===== src/rtl/uart_pkg.sv =====
`default_nettype none
// +----------------------------------------------------------------------------+
// | Module  : uart_pkg                                                         |
// | Brief   : Shared UART types/constants for the TX dump and RX paths.        |
// |           UART_TX_PARITY_EN adds the parity-bit state to the TX enum.      |
// | Revision: 1.0                                                              |
// +----------------------------------------------------------------------------+
package uart_pkg;

  localparam int DATA_W_DEFAULT = 128;
  localparam int BYTES_PER_WORD = DATA_W_DEFAULT / 8;

  localparam logic UART_START_BIT = 1'b0;
  localparam logic UART_STOP_BIT  = 1'b1;

  typedef enum logic [2:0] {
    TX_IDLE       = 3'd0,
    TX_START_BIT  = 3'd1,
    TX_DATA_BITS  = 3'd2,
`ifdef UART_TX_PARITY_EN
    TX_PARITY_BIT = 3'd3,
`endif
    TX_STOP_BIT   = 3'd4
  } tx_state_e;

  typedef enum logic [2:0] {
    DUMP_IDLE   = 3'd0,
    DUMP_FETCH  = 3'd1,
    DUMP_SEND   = 3'd2,
    DUMP_DRAIN  = 3'd3,
    DUMP_FINISH = 3'd4
  } dump_state_e;

  function automatic int bytes_per_word(input int data_w);
    return data_w / 8;
  endfunction

endpackage : uart_pkg
`default_nettype wire


===== src/rtl/uart_mem_dump_tx_if.sv =====
`default_nettype none
// +----------------------------------------------------------------------------+
// | Module  : uart_mem_dump_tx_if                                              |
// | Brief   : Control, memory read port and serial line of the memory dumper.  |
// | Revision: 1.0                                                              |
// +----------------------------------------------------------------------------+
interface uart_mem_dump_tx_if #(
  parameter int ADDR_W = 16,
  parameter int DATA_W = 128
) ();
  logic              start;
  logic [ADDR_W-1:0] base_addr;
  logic [15:0]       word_count;
  logic [ADDR_W-1:0] read_addr;
  logic [DATA_W-1:0] rd_data;
  logic              tx;
  logic              busy;
  logic              done;

  // Master is the requester/memory side, slave is the dumper.
  modport master (
    output start, base_addr, word_count, rd_data,
    input  read_addr, tx, busy, done
  );

  modport slave (
    input  start, base_addr, word_count, rd_data,
    output read_addr, tx, busy, done
  );
endinterface : uart_mem_dump_tx_if
`default_nettype wire


===== src/rtl/uart_mem_dump_tx_byte_tx.sv =====
`default_nettype none
// +----------------------------------------------------------------------------+
// | Module  : uart_byte_tx                                                     |
// | Brief   : One-byte UART transmitter, 8N1 (8E1 with UART_TX_PARITY_EN).     |
// | Revision: 1.0                                                              |
// +----------------------------------------------------------------------------+
module uart_byte_tx
  import uart_pkg::*;
#(
  parameter int CLKS_PER_BIT = 434
) (
  input  wire        clk,
  input  wire        rst_n,
  input  wire        byte_valid,
  input  wire  [7:0] byte_data,
  output logic       byte_ready,
  output logic       idle,
  output logic       tx
);

  localparam int              c_baud_w    = $clog2(CLKS_PER_BIT + 1);
  localparam logic [c_baud_w-1:0] c_baud_last = c_baud_w'(CLKS_PER_BIT - 1);

  tx_state_e           r_state;
  tx_state_e           w_next;
  logic [c_baud_w-1:0] r_baud;
  logic [2:0]          r_bit_idx;
  logic [7:0]          r_shift;
  logic                w_bit_end;
  logic                w_load;
`ifdef UART_TX_PARITY_EN
  logic                r_parity;
`endif

  assign w_bit_end  = (r_baud == c_baud_last);
  // Accepting during the last stop-bit cycle keeps frames back-to-back.
  assign byte_ready = (r_state == TX_IDLE) || ((r_state == TX_STOP_BIT) && w_bit_end);
  assign w_load     = byte_valid && byte_ready;
  assign idle       = (r_state == TX_IDLE);

  always_ff @(posedge clk or negedge rst_n) begin
    if (!rst_n) r_state <= TX_IDLE;
    else        r_state <= w_next;
  end

  always_comb begin
    w_next = r_state;
    case (r_state)
      TX_IDLE:      if (w_load) w_next = TX_START_BIT;
      TX_START_BIT: if (w_bit_end) w_next = TX_DATA_BITS;
      TX_DATA_BITS: begin
        if (w_bit_end && (r_bit_idx == 3'd7)) begin
`ifdef UART_TX_PARITY_EN
          w_next = TX_PARITY_BIT;
`else
          w_next = TX_STOP_BIT;
`endif
        end
      end
`ifdef UART_TX_PARITY_EN
      TX_PARITY_BIT: if (w_bit_end) w_next = TX_STOP_BIT;
`endif
      TX_STOP_BIT:  if (w_bit_end) w_next = w_load ? TX_START_BIT : TX_IDLE;
      default:      w_next = TX_IDLE;
    endcase
  end

  always_ff @(posedge clk or negedge rst_n) begin
    if (!rst_n) begin
      r_baud    <= '0;
      r_bit_idx <= '0;
      r_shift   <= '0;
`ifdef UART_TX_PARITY_EN
      r_parity  <= 1'b0;
`endif
    end else begin
      if ((r_state == TX_IDLE) || w_bit_end) r_baud <= '0;
      else                                   r_baud <= r_baud + 1'b1;

      if (w_load) begin
        r_shift   <= byte_data;
        r_bit_idx <= '0;
`ifdef UART_TX_PARITY_EN
        r_parity  <= ^byte_data;
`endif
      end else if ((r_state == TX_DATA_BITS) && w_bit_end) begin
        r_shift   <= {1'b0, r_shift[7:1]};
        r_bit_idx <= r_bit_idx + 1'b1;
      end
    end
  end

  always_comb begin
    tx = UART_STOP_BIT;
    case (r_state)
      TX_START_BIT:  tx = UART_START_BIT;
      TX_DATA_BITS:  tx = r_shift[0];
`ifdef UART_TX_PARITY_EN
      TX_PARITY_BIT: tx = r_parity;
`endif
      default:       tx = UART_STOP_BIT;
    endcase
  end

endmodule : uart_byte_tx
`default_nettype wire


===== src/rtl/uart_mem_dump_tx.sv =====
`default_nettype none
// +----------------------------------------------------------------------------+
// | Module  : uart_mem_dump_tx                                                 |
// | Brief   : Streams a range of memory words out of a UART, byte 0 first.     |
// |           UART_TX_PARITY_EN selects 8E1 framing in the byte transmitter.   |
// | Revision: 1.0                                                              |
// +----------------------------------------------------------------------------+
module uart_mem_dump_tx
  import uart_pkg::*;
#(
  parameter int CLKS_PER_BIT = 434,
  parameter int READ_LAT     = 2,
  parameter int ADDR_W       = 16,
  parameter int DATA_W       = 128
) (
  input wire                clk,
  input wire                rst_n,
  uart_mem_dump_tx_if.slave bus
);

  localparam int c_bytes = bytes_per_word(DATA_W);
  localparam int c_idx_w = $clog2(c_bytes + 1);
  localparam int c_lat_w = $clog2(READ_LAT + 2);

  dump_state_e         r_state;
  dump_state_e         w_next;
  logic [ADDR_W-1:0]   r_addr;
  logic [15:0]         r_words_left;
  logic [DATA_W-1:0]   r_word;
  logic [c_idx_w-1:0]  r_byte_idx;
  logic [c_lat_w-1:0]  r_lat;
  logic                w_lat_done;
  logic                w_last_byte;
  logic                w_byte_valid;
  logic                w_byte_ready;
  logic                w_byte_idle;
  logic                w_accept;
  logic                w_more_words;
  logic                w_tx;

  assign w_lat_done   = (r_lat == c_lat_w'(READ_LAT));
  assign w_last_byte  = (r_byte_idx == c_idx_w'(c_bytes - 1));
  assign w_byte_valid = (r_state == DUMP_SEND);
  assign w_accept     = w_byte_valid && w_byte_ready;
  assign w_more_words = (r_words_left > 16'd1);

  always_ff @(posedge clk or negedge rst_n) begin
    if (!rst_n) r_state <= DUMP_IDLE;
    else        r_state <= w_next;
  end

  always_comb begin
    w_next = r_state;
    case (r_state)
      DUMP_IDLE: begin
        if (bus.start) w_next = (bus.word_count == 16'd0) ? DUMP_FINISH : DUMP_FETCH;
      end
      DUMP_FETCH:  if (w_lat_done) w_next = DUMP_SEND;
      DUMP_SEND:   if (w_accept && w_last_byte) w_next = DUMP_DRAIN;
      // Wait for the last stop bit to leave the line before moving on.
      DUMP_DRAIN:  if (w_byte_idle) w_next = w_more_words ? DUMP_FETCH : DUMP_FINISH;
      DUMP_FINISH: w_next = DUMP_IDLE;
      default:     w_next = DUMP_IDLE;
    endcase
  end

  always_ff @(posedge clk or negedge rst_n) begin
    if (!rst_n) begin
      r_addr       <= '0;
      r_words_left <= '0;
      r_word       <= '0;
      r_byte_idx   <= '0;
      r_lat        <= '0;
    end else begin
      case (r_state)
        DUMP_IDLE: begin
          if (bus.start) begin
            r_addr       <= bus.base_addr;
            r_words_left <= bus.word_count;
            r_lat        <= '0;
          end
        end
        DUMP_FETCH: begin
          if (w_lat_done) begin
            r_word     <= bus.rd_data;
            r_byte_idx <= '0;
          end else begin
            r_lat <= r_lat + 1'b1;
          end
        end
        DUMP_SEND: begin
          if (w_accept) begin
            r_word     <= {8'h00, r_word[DATA_W-1:8]};
            r_byte_idx <= r_byte_idx + 1'b1;
          end
        end
        DUMP_DRAIN: begin
          if (w_byte_idle && w_more_words) begin
            r_words_left <= r_words_left - 16'd1;
            r_addr       <= r_addr + 1'b1;
            r_lat        <= '0;
          end
        end
        default: ;
      endcase
    end
  end

  uart_byte_tx #(
    .CLKS_PER_BIT (CLKS_PER_BIT)
  ) u_byte_tx (
    .clk        (clk),
    .rst_n      (rst_n),
    .byte_valid (w_byte_valid),
    .byte_data  (r_word[7:0]),
    .byte_ready (w_byte_ready),
    .idle       (w_byte_idle),
    .tx         (w_tx)
  );

  assign bus.read_addr = r_addr;
  assign bus.tx        = w_tx;
  assign bus.busy      = (r_state != DUMP_IDLE);
  assign bus.done      = (r_state == DUMP_FINISH);

endmodule : uart_mem_dump_tx
`default_nettype wire


===== src/flat_wrapper.sv =====
// flat-port wrapper written by rule: the top's interface ports become plain ports
module uart_mem_dump_tx_flat import uart_pkg::*;
#(
  parameter int CLKS_PER_BIT = 434,
  parameter int READ_LAT     = 2,
  parameter int ADDR_W       = 16,
  parameter int DATA_W       = 128
)
  (clk, rst_n, bus_start, bus_base_addr, bus_word_count, bus_rd_data, bus_read_addr, bus_tx, bus_busy, bus_done);
  uart_mem_dump_tx_if #(.ADDR_W(ADDR_W), .DATA_W(DATA_W)) bus_i ();
  input wire clk;
  input wire rst_n;
  input wire logic [$bits(bus_i.start)-1:0] bus_start;
  input wire logic [$bits(bus_i.base_addr)-1:0] bus_base_addr;
  input wire logic [$bits(bus_i.word_count)-1:0] bus_word_count;
  input wire logic [$bits(bus_i.rd_data)-1:0] bus_rd_data;
  output wire logic [$bits(bus_i.read_addr)-1:0] bus_read_addr;
  output wire logic [$bits(bus_i.tx)-1:0] bus_tx;
  output wire logic [$bits(bus_i.busy)-1:0] bus_busy;
  output wire logic [$bits(bus_i.done)-1:0] bus_done;
  assign bus_i.start = bus_start;
  assign bus_i.base_addr = bus_base_addr;
  assign bus_i.word_count = bus_word_count;
  assign bus_i.rd_data = bus_rd_data;
  assign bus_read_addr = bus_i.read_addr;
  assign bus_tx = bus_i.tx;
  assign bus_busy = bus_i.busy;
  assign bus_done = bus_i.done;
  uart_mem_dump_tx #(.CLKS_PER_BIT(CLKS_PER_BIT), .READ_LAT(READ_LAT), .ADDR_W(ADDR_W), .DATA_W(DATA_W)) u_core (.clk(clk), .rst_n(rst_n), .bus(bus_i));
endmodule

===== config.mk =====
export PLATFORM = asap7
export DESIGN_NAME = uart_mem_dump_tx_flat
export DESIGN_NICKNAME = d
export VERILOG_FILES = /design/src/rtl/uart_pkg.sv /design/src/rtl/uart_mem_dump_tx_if.sv /design/src/rtl/uart_mem_dump_tx_byte_tx.sv /design/src/rtl/uart_mem_dump_tx.sv /design/src/flat_wrapper.sv
export SDC_FILE = /design/constraint.sdc
export NUM_CORES = 1
export LEC_CHECK = 0
export BUFFER_PORTS_ARGS = -buffer_cell BUFx2_ASAP7_75t_R
export CAP_MARGIN = 20
export CORE_UTILIZATION = 55
export CORNER = BC
export CTS_BUF_LIST = BUFx16f_ASAP7_75t_R
export CTS_CLUSTER_SIZE = 28
export DETAILED_ROUTE_END_ITERATION = 16
export HOLD_SLACK_MARGIN = 6.0
export PLACE_DENSITY = 0.79
export SKIP_LAST_GASP = 1
export SLEW_MARGIN = 15
export SYNTH_ARGS = -nofsm -noshare
export SYNTH_HDL_FRONTEND = slang
export SYNTH_HIERARCHICAL = 1
export SYNTH_MINIMUM_KEEP_SIZE = 0
export SYNTH_SLANG_ARGS = --single-unit

===== constraint.sdc =====
# times in ps, capacitances in fF
create_clock -name clk -period 340 [get_ports clk]
set_clock_uncertainty 5 [all_clocks]
set_input_delay 68 -clock clk [delete_from_list [all_inputs] [get_ports clk]]
set_output_delay 68 -clock clk [all_outputs]
set_load 1 [all_outputs]

== Word level (Yosys, flattened, before mapping) ==
Cells that the tools add are included.

* Output and inout port bits: 19
* Memories: 0
* Latch bits: 0
* Register bits: 193
* Word-level logic and storage cells: 95
* Bits in writable memories: 0
* Memory bits (read-only): 0

* Reduce and logical (&&, ||, !) cells: 21
* Mux-type cells: 35
* Shift operators: 0
* Magnitude comparators: 1
* Bitwise operators: 0
* Divide/modulo/power cells: 0
* Equality and inequality tests: 22
* Add/subtract/negate cells: 6
* Multiply operators: 0

{| class="wikitable"
|+ Operators by type and width
! kind !! count
|-
| 128-bit 2-to-1 mux || 2
|-
| 128-bit case mux with 2 select lines || 1
|-
| 16-bit 2-to-1 mux || 4
|-
| 16-bit case mux with 2 select lines || 2
|-
| 3-bit 2-to-1 mux || 12
|-
| 3-bit case mux with 4 select lines || 2
|-
| 16-bit by 1-bit adder with 16-bit output (second input constant) || 1
|-
| 16-bit by 1-bit greater-than comparator with 1-bit output (second input constant) || 1
|-
| 16-bit logical NOT || 1
|-
| 8-bit 2-to-1 mux || 2
|-
| 2-bit inequality test (second input constant) || 8
|-
| 16-bit by 1-bit subtractor with 16-bit output (second input constant) || 1
|-
| 4-bit AND reduction || 3
|-
| 5-bit 2-to-1 mux || 2
|-
| 5-bit case mux with 2 select lines || 1
|-
| 9-bit by 1-bit adder with 9-bit output (second input constant) || 1
|-
| 3-bit by 2-bit == test with 1-bit output (second input constant) || 3
|-
| 3-bit == test (second input constant) || 3
|-
| 9-bit == test (second input constant) || 1
|-
| 9-bit 2-to-1 mux || 1
|-
| 3-bit by 1-bit == test with 1-bit output (second input constant) || 2
|-
| 1-bit logical AND || 6
|-
| 3-bit logical NOT || 2
|-
| 2-bit 2-to-1 mux || 3
|-
| other kinds (13) || 20
|}

== Logic depth before layout (Yosys ltp) ==
Gate-level depths: netlist (run 1).

* Depth in word-level cells: 7
* Depth in mapped cells: 10
* Depth with buffers taken out: 8

== Cells and area by module ==
The synthesis (run 1) kept the hierarchy.

{| class="wikitable"
|+ By module, submodules not included
! module !! instances !! cells each !! area each (um^2) !! seq. area each (um^2)
|-
| uart_mem_dump_tx || 1 || 902 || 137.285 || 64.444
|-
| uart_byte_tx || 1 || 128 || 18.487 || 8.719
|}

== Worst setup path before layout (run 1) ==
No wires, ideal clock.

* Path kind: register to register
* Start: register u_core.u_byte_tx.r_baud[0]
* End: register u_core.r_word[120]
* Cell stages (with the launch flop): 11
* Setup slack: 70.2 ps
* Data arrival time: 250.0 ps
* Cells stage by stage: DFFASRHQNx1 -> INVx1 -> AND3x1 -> AND2x2 -> OA21x2 -> AND3x1 -> OA21x2 -> BUFx2 -> BUFx2 -> AND3x1 -> AO21x1

* Word-level cells in the longest chain between the ends: 6

{| class="wikitable"
|+ RTL lines
! item !! line !! RTL
|-
| start: declaration || uart_mem_dump_tx_byte_tx.sv:26 || <nowiki>logic [c_baud_w-1:0] r_baud;</nowiki>
|-
| start signal: assignment || uart_mem_dump_tx_byte_tx.sv:78 || <nowiki>else r_baud <= r_baud + 1'b1;</nowiki>
|-
| 9-bit == test || uart_mem_dump_tx_byte_tx.sv:35 || <nowiki>assign w_bit_end = (r_baud == c_baud_last);</nowiki>
|-
| 1-bit logical AND || uart_mem_dump_tx_byte_tx.sv:37 || <nowiki>assign byte_ready = (r_state == TX_IDLE) || ((r_state == TX_STOP_BIT) && w_bit_end);</nowiki>
|-
| 1-bit logical OR || uart_mem_dump_tx_byte_tx.sv:37 ||
|-
| named net u_core.w_byte_ready || uart_mem_dump_tx.sv:35 || <nowiki>logic w_byte_ready;</nowiki>
|-
| 1-bit logical AND || uart_mem_dump_tx.sv:44 || <nowiki>assign w_accept = w_byte_valid && w_byte_ready;</nowiki>
|-
| 2-bit inequality test (no line) || - ||
|-
| 3-bit AND reduction (no line) || - ||
|-
| end signal: assignment || uart_mem_dump_tx.sv:85 || <nowiki>r_word <= bus.rd_data;</nowiki>
|-
| end signal: assignment || uart_mem_dump_tx.sv:93 || <nowiki>r_word <= {8'h00, r_word[DATA_W-1:8]};</nowiki>
|-
| end: declaration || uart_mem_dump_tx.sv:29 || <nowiki>logic [DATA_W-1:0] r_word;</nowiki>
|}

The timed path passes the listed nets, and every way through them passes these cells.
A chain may end at the register's enable or synchronous reset.

== Final worst setup path (run 1) ==
* Start: register u_core.u_byte_tx.r_baud[0]
* End: register u_core.r_word[30]

Same word-level chain as after synthesis.

==> results of run 1 <==
## Yosys cell counts (2+ instances only)
cell and instances:
AND2x2 16, AND3x1 46, AND4x1 9, AND5x1 4
AND5x2 3, AO21x1 37, AO221x1 2, AO22x1 7
AO32x1 6, AOI211x1 3, AOI21x1 132, AOI22x1 8
BUFx2 62, BUFx3 14, BUFx6f 4, DFFASRHQNx1 193
INVx1 78, NAND2x1 141, NAND2x2 2, NAND3x1 5
NOR2x1 13, OA211x2 136, OA21x2 15, OA22x2 13
OAI21x1 13, OAI22x1 18, OR2x2 4, OR2x4 2
OR3x1 16, OR4x1 9, OR5x1 10, TIEHIx1 2
## metrics by stage
stage | hold slack, ps | total power, uW | worst slack (ps) | utilization (%)
6_report | 23.38 | 1707 | 25.24 | 65.95
5_1_grt | 24.24 | 1744 | 20.00 | 65.95
4_1_cts | 24.63 | 1707 | 46.22 | 65.95
3_5_place_dp | 33.68 | 830.8 | 50.52 | 62.96
3_3_place_gp | 33.17 | 829.3 | 52.34 | 62.96
2_1_floorplan | 32.17 | 753.6 | 70.24 | -
## state kept, by name, summed over array words and instances (netlist names)
register	count
u_core/bus.read_addr	16
u_core/r_byte_idx	5
u_core/r_lat	2
u_core/r_state	3
u_core/r_word	128
u_core/r_words_left	16
u_core/u_byte_tx/r_baud	9
u_core/u_byte_tx/r_bit_idx	3
u_core/u_byte_tx/r_shift	8
u_core/u_byte_tx/r_state	3
## worst min-delay path: stages
cell and delay (ps):
BUFx2 11, AOI22x1 7, OAI22x1 6
## where the power goes
part | switching, uW | total, uW | internal [uW] | leakage, uW
sequential | 24.2 | 693 | 669 | 0.0225
combinational | 70.5 | 125 | 54.6 | 0.0714
clock | 398 | 889 | 491 | 0.00672
total | 493 | 1710 | 1210 | 0.101
## cell families after synthesis
| family | count (synthesis) | share of synthesized area (%) |
|---|---|---|
| buf+inv | 161 | 6.411 |
| xor+xnor | 2 | 0.2059 |
| other cells | 2 | 0.05616 |
| flops | 193 | 46.97 |
| compound gates | 390 | 29.31 |
| simple gates | 282 | 17.04 |
## area by class of cell
type | count | area, sq um | area share [%]
Tie cell | 193 | 8.442 | 4.553
Sequential cell | 193 | 73.16 | 39.46
Inverter | 80 | 3.543 | 1.911
Clock buffer | 17 | 5.453 | 2.941
Tap cell | 124 | 3.616 | 1.950
Clock inverter | 15 | 2.974 | 1.604
Timing Repair Buffer | 202 | 15.64 | 8.437
Multi-Input combinational cell | 674 | 72.58 | 39.14
## how the worst min path moves through the flow
stage                                        start                                   to  slack [ps]  cells after the start
floorplan           u_core/r_word[100]$_DFFE_PN0P_       u_core/r_word[100]$_DFFE_PN0P_          32                      1
global placement      u_core/r_word[9]$_DFFE_PN0P_         u_core/r_word[9]$_DFFE_PN0P_          33                      1
detailed placement   u_core/r_word[10]$_DFFE_PN0P_        u_core/r_word[10]$_DFFE_PN0P_          34                      1
CTS                              bus_word_count[5]   u_core/r_words_left[5]$_DFFE_PN0P_          25                      3
global route                      bus_base_addr[4]  u_core/bus.read_addr[4]$_DFFE_PN0P_          24                      3
finish                            bus_base_addr[6]  u_core/bus.read_addr[6]$_DFFE_PN0P_          23                      3
## layer usage
| layer | vias to the layer above | routed length [um] | part of all wire (%) |
|---|---|---|---|
| M1 | 4154 | - | - |
| M5 | 0 | 114 | 3.6 |
| M3 | 737 | 1598 | 50 |
| M7 | - | 0 | 0 |
| M6 | 0 | 0 | 0 |
| M2 | 6316 | 1158 | 37 |
| M4 | 120 | 297 | 9.4 |
==> run metrics, run 1 <==
Slew Limit Fails 0; Mapped Area around 160 sq um; CP Buf/Inv Count 2; Crit-path slowest cell DFFASRHQNx1; grt ovf 0; CP top delay family compound AO/OA/AOI/OAI gates; CP required ~370 ps; Sink Count just under 200; RSZ-0062 raised after global routing no; M3 usage between 20% and 30%; Crit. Startpoint u_core/u_byte_tx/r_baud[0]$_DFF_PN0_; most used routing layer M2; htree depth 4; # nets final around 1500; total negative slack 0 ps; clk root buf BUFx16f; CP Launch Type register; top cell type's share of synthesized area 46.97%; Layout area overhead 19.03%; crit path time final approximately 310 ps; cts bufs inserted 17; Reg2Reg Setup Slack approximately 25 ps; Yosys warnings 34; cell taking the most area after synthesis DFFASRHQNx1; row cnt 62; Post-CTS Resized 0; vias per inst 7.561; CTS Buffer Depth 2; Reg-to-Reg End u_core/r_word[30]$_DFFE_PN0P_; ys flop type DFFASRHQNx1; peak supply drop between 6 and 7 mV; DP Area ~180 sq um; DP HPWL between 2000 and 2500 um; CTS tree done; GPL Wtd Cong roughly 0.56; period utilisation layout slightly above 90%; number of max-cap violations 0; Crit path depth 9; CP cell instances INVx1 -> AND3x1 -> AND2x2 -> OA21x2 -> AND3x1 -> OA21x2 -> BUFx6f -> OA211x2 -> AOI21x1; Synth Register Bits around 190; critical path fanouts, max 77; Buffers on Ports 181; die area 354.5 sq um; Hold Path Class in2reg; Crit Path Class reg2reg; Die Ht around 19 um; drt wl/cell about 2.1 um; CP peak stage delay between 50 and 60 ps; M2 Track Usage GR approximately a quarter; element type at the critical path end register; number of global-route vias before repair around 10000; endpoints failing hold 0; Fmax 3177 MHz; Detail Route Antenna Nets 0; leading cell types in the layout, fill and taps excluded DFFASRHQNx1, TIEHIx1, BUFx2, NAND2x1, OA211x2; DR vias between 10000 and 15000; fillers roughly 1400; M4 GRT Util under 10%; drt total wl 3168 um; Post-CTS Hold Buffers 0; Placed Instances 1466; largest net degree at the start of global routing 90; outcome completed; Power Density 9208 nW/um^2; synthesized instance count about 1000; post-route cell area about 190 sq um; Clock transition at path regs ~13 ps; total track usage 10.86%; top post-synthesis cells by area DFFASRHQNx1, OA211x2, AOI21x1; proportion of synthesized chip area in sequential cells a little under half; Ports 182; Clock Latency Late Sink 52 ps; syn_area_per_cell 0.1512 sq um; Post-Layout Cell Count 1498; Arrival @ worst endpoint about 340 ps; FFs w/ async S/R, synth 100.0%; Initial Utilization a little under three fifths; antenna cells 0; reg-to-reg critical path startpoint u_core/u_byte_tx/r_baud[0]$_DFF_PN0_; post-synth cell types 39; global-route wire length before repair just over 5000 um; Final setup viols 0; DR iter-0 viols 440; DRC 0; Pre-antenna DRT Iters 4; total core area around 280 sq um; measured slew at the worst slew-check pin approximately 240 ps; proportion of layout cells with a drive suffix above 1 between 30% and 40%; R2R depth 9; Critical Path End u_core/r_word[30]$_DFFE_PN0P_; relative slew slack ~25%; Die W ~19 um; Leak a little over 0.1 uW; post-CTS setup buffer count 0
No activity file was read; power rests on OpenSTA's default activity.
==> inputs of run 2 (changes only) <==
CTS_BUF_LIST = not set   (was BUFx16f_ASAP7_75t_R)
==> run metrics, run 2 (synthesis gave the netlist of run 1 again) <==
outcome completed; critical path fanouts, max 77 (unchanged); Power Density 8232 nW/um^2 (-11%); Clock Latency Late Sink 65 ps (+13 ps); M2 Track Usage GR 26.15% (+0.068 points); number of max-cap violations 0 (unchanged); relative slew slack 24.99% (about the same); Initial Utilization 55.41% (unchanged); total negative slack 0 ps (unchanged); drt total wl 3151 um (-0.54%); die area 354.5 sq um (unchanged); Crit Path Class reg2reg; M3 usage 20.99% (-0.28 points); Reg2Reg Setup Slack 17 ps (-8 ps); crit path time final 323.0 ps (+8.246 ps); grt ovf 0 (unchanged); clk root buf BUFx4; htree depth 4 (unchanged); most used routing layer M2; final core occ 65.28% (-0.67 points); Hold Path Class in2reg; DR iter-0 viols 517 (+18%); proportion of layout cells with a drive suffix above 1 31.44% (+0.073 points); peak supply drop 3.433 mV (-46%); fillers 1471 (+2.4%); DRC 0 (unchanged); GPL Wtd Cong 0.5570 (unchanged); Sw Ratio 30.15% (+1.3 points); Buffers on Ports 181 (unchanged); Int Pwr 1055 uW (-13%); footprint of the multi-input gates 72.58 sq um (unchanged); CP required 384 ps (+19 ps); Die Ht 18.83 um (unchanged); Largest register FFs 128 (unchanged); DR vias 11260 (-0.62%); Post-CTS Hold Buffers 0 (unchanged); RSZ-0062 raised after global routing no; M4 GRT Util 2.801% (-0.20 points); period utilisation layout 95.00% (+2.4 points); Clock power frac 46.0% (-6.1 points); largest net degree at the start of global routing 90 (unchanged); global-route wire length before repair 5103 um (-0.47%); endpoints failing hold 0 (unchanged); hold depth 3 (unchanged); DP Area 177.0 sq um (unchanged); CTS tree done; Layout area overhead 17.82%; element type at the critical path end register; Placed Instances 1466 (unchanged); CP Launch Type register; leading cell types in the layout, fill and taps excluded DFFASRHQNx1, TIEHIx1, BUFx2, NAND2x1, OA211x2; Combinational Power Share 8.3% (+1.0 points); Leak 0.09857 uW (-2.1%); row cnt 62 (unchanged); Ports 182 (unchanged); post-route cell area 183.5 sq um (-1.0%); switching pwr 455.5 uW (-7.5%); post-CTS setup buffer count 0 (unchanged); Clock transition at path regs 16 ps (+3 ps); Final setup viols 0 (unchanged); DP HPWL 2247 um (unchanged); Fmax 3096 MHz (-2.6%); Slew Limit Fails 0 (unchanged); measured slew at the worst slew-check pin 240.0 ps (+0.02551 ps); Biggest register u_core/r_word; Arrival @ worst endpoint 367 ps (+27 ps); cts bufs inserted 17 (unchanged); total track usage 10.81% (-0.046 points); CTS Buffer Depth 2 (unchanged); Pre-antenna DRT Iters 4 (unchanged); Post-Layout Cell Count 1498 (unchanged); Seq pwr share 45.8% (+5.2 points); drt wl/cell 2.103 um (-0.54%); Sink Count 193 (unchanged); # nets final 1524 (unchanged); Post-CTS Resized 0 (unchanged); number of global-route vias before repair 10390 (-0.56%); vias per inst 7.515 (-0.62%); antenna cells 0 (unchanged); Die W 18.83 um (unchanged); Detail Route Antenna Nets 0 (unchanged); Reg area 73.16 sq um (unchanged); total core area 281.1 sq um (unchanged); R2R depth 9 (unchanged)
[run 2: cell types whose count changed in the layout (fill, tap and decap cells not counted), sizes merged]
cell  before  now
BUF      219  221
INV       88   86
[run 2: worst paths after layout]
path,start,to
max,u_core/u_byte_tx/r_baud[0]$_DFF_PN0_,u_core/r_word[2]$_DFFE_PN0P_
min,bus_base_addr[2],u_core/bus.read_addr[2]$_DFFE_PN0P_
max reg2reg,u_core/u_byte_tx/r_baud[0]$_DFF_PN0_,u_core/r_word[2]$_DFFE_PN0P_
min reg2reg,u_core/r_word[14]$_DFFE_PN0P_,u_core/r_word[14]$_DFFE_PN0P_
max in group asynchronous,rst_n,u_core/r_word[91]$_DFFE_PN0P_
min in group asynchronous,rst_n,u_core/u_byte_tx/r_shift[2]$_DFFE_PN0P_
[run 2: worst max-delay path, cell delays in order, from the launching register on]
cell         delay (ps)
DFFASRHQNx1          56
INVx1                17
AND3x1               23
AND2x2               22
OA21x2               21
AND3x1               17
OA21x2               23
BUFx6f               20
OA211x2              55
AOI21x1              10
[run 2: routing by layer]
metal	vias up	routed length (um)
M1	4154	-
M2	6247	1144
M3	732	1578
M4	124	308
M5	0	119
M6	0	0
M7	-	0
[run 2: power groups by stage]
stage	logic [uW]	registers, uW	clock network [uW]
after global placement	123	706	0
final	125	691	694
after floorplan	51.8	702	0
after global routing	133	693	724
after CTS	124	692	696
after detailed placement	124	707	0
[run 2: area by class of cell]
| type | instances | area share [%] |
|---|---|---|
| sequential | 193 | 39.86 |
| tap | 124 | 1.970 |
| inverter | 80 | 1.930 |
| timing repair buffer | 202 | 8.524 |
| clock inverter | 13 | 1.565 |
| clock buffer | 19 | 2.002 |
| multi-input combinational | 674 | 39.55 |
| tie | 193 | 4.600 |
[run 2: through the flow]
stage               power (uW)  worst slack, ps  hold slack (ps)
floorplan                753.6            70.24            32.17
global placement         829.3            52.34            33.17
detailed placement       830.8            50.52            33.68
CTS                       1512            48.08            8.209
global route              1550            2.516            6.036
finish                    1511            16.99            9.330
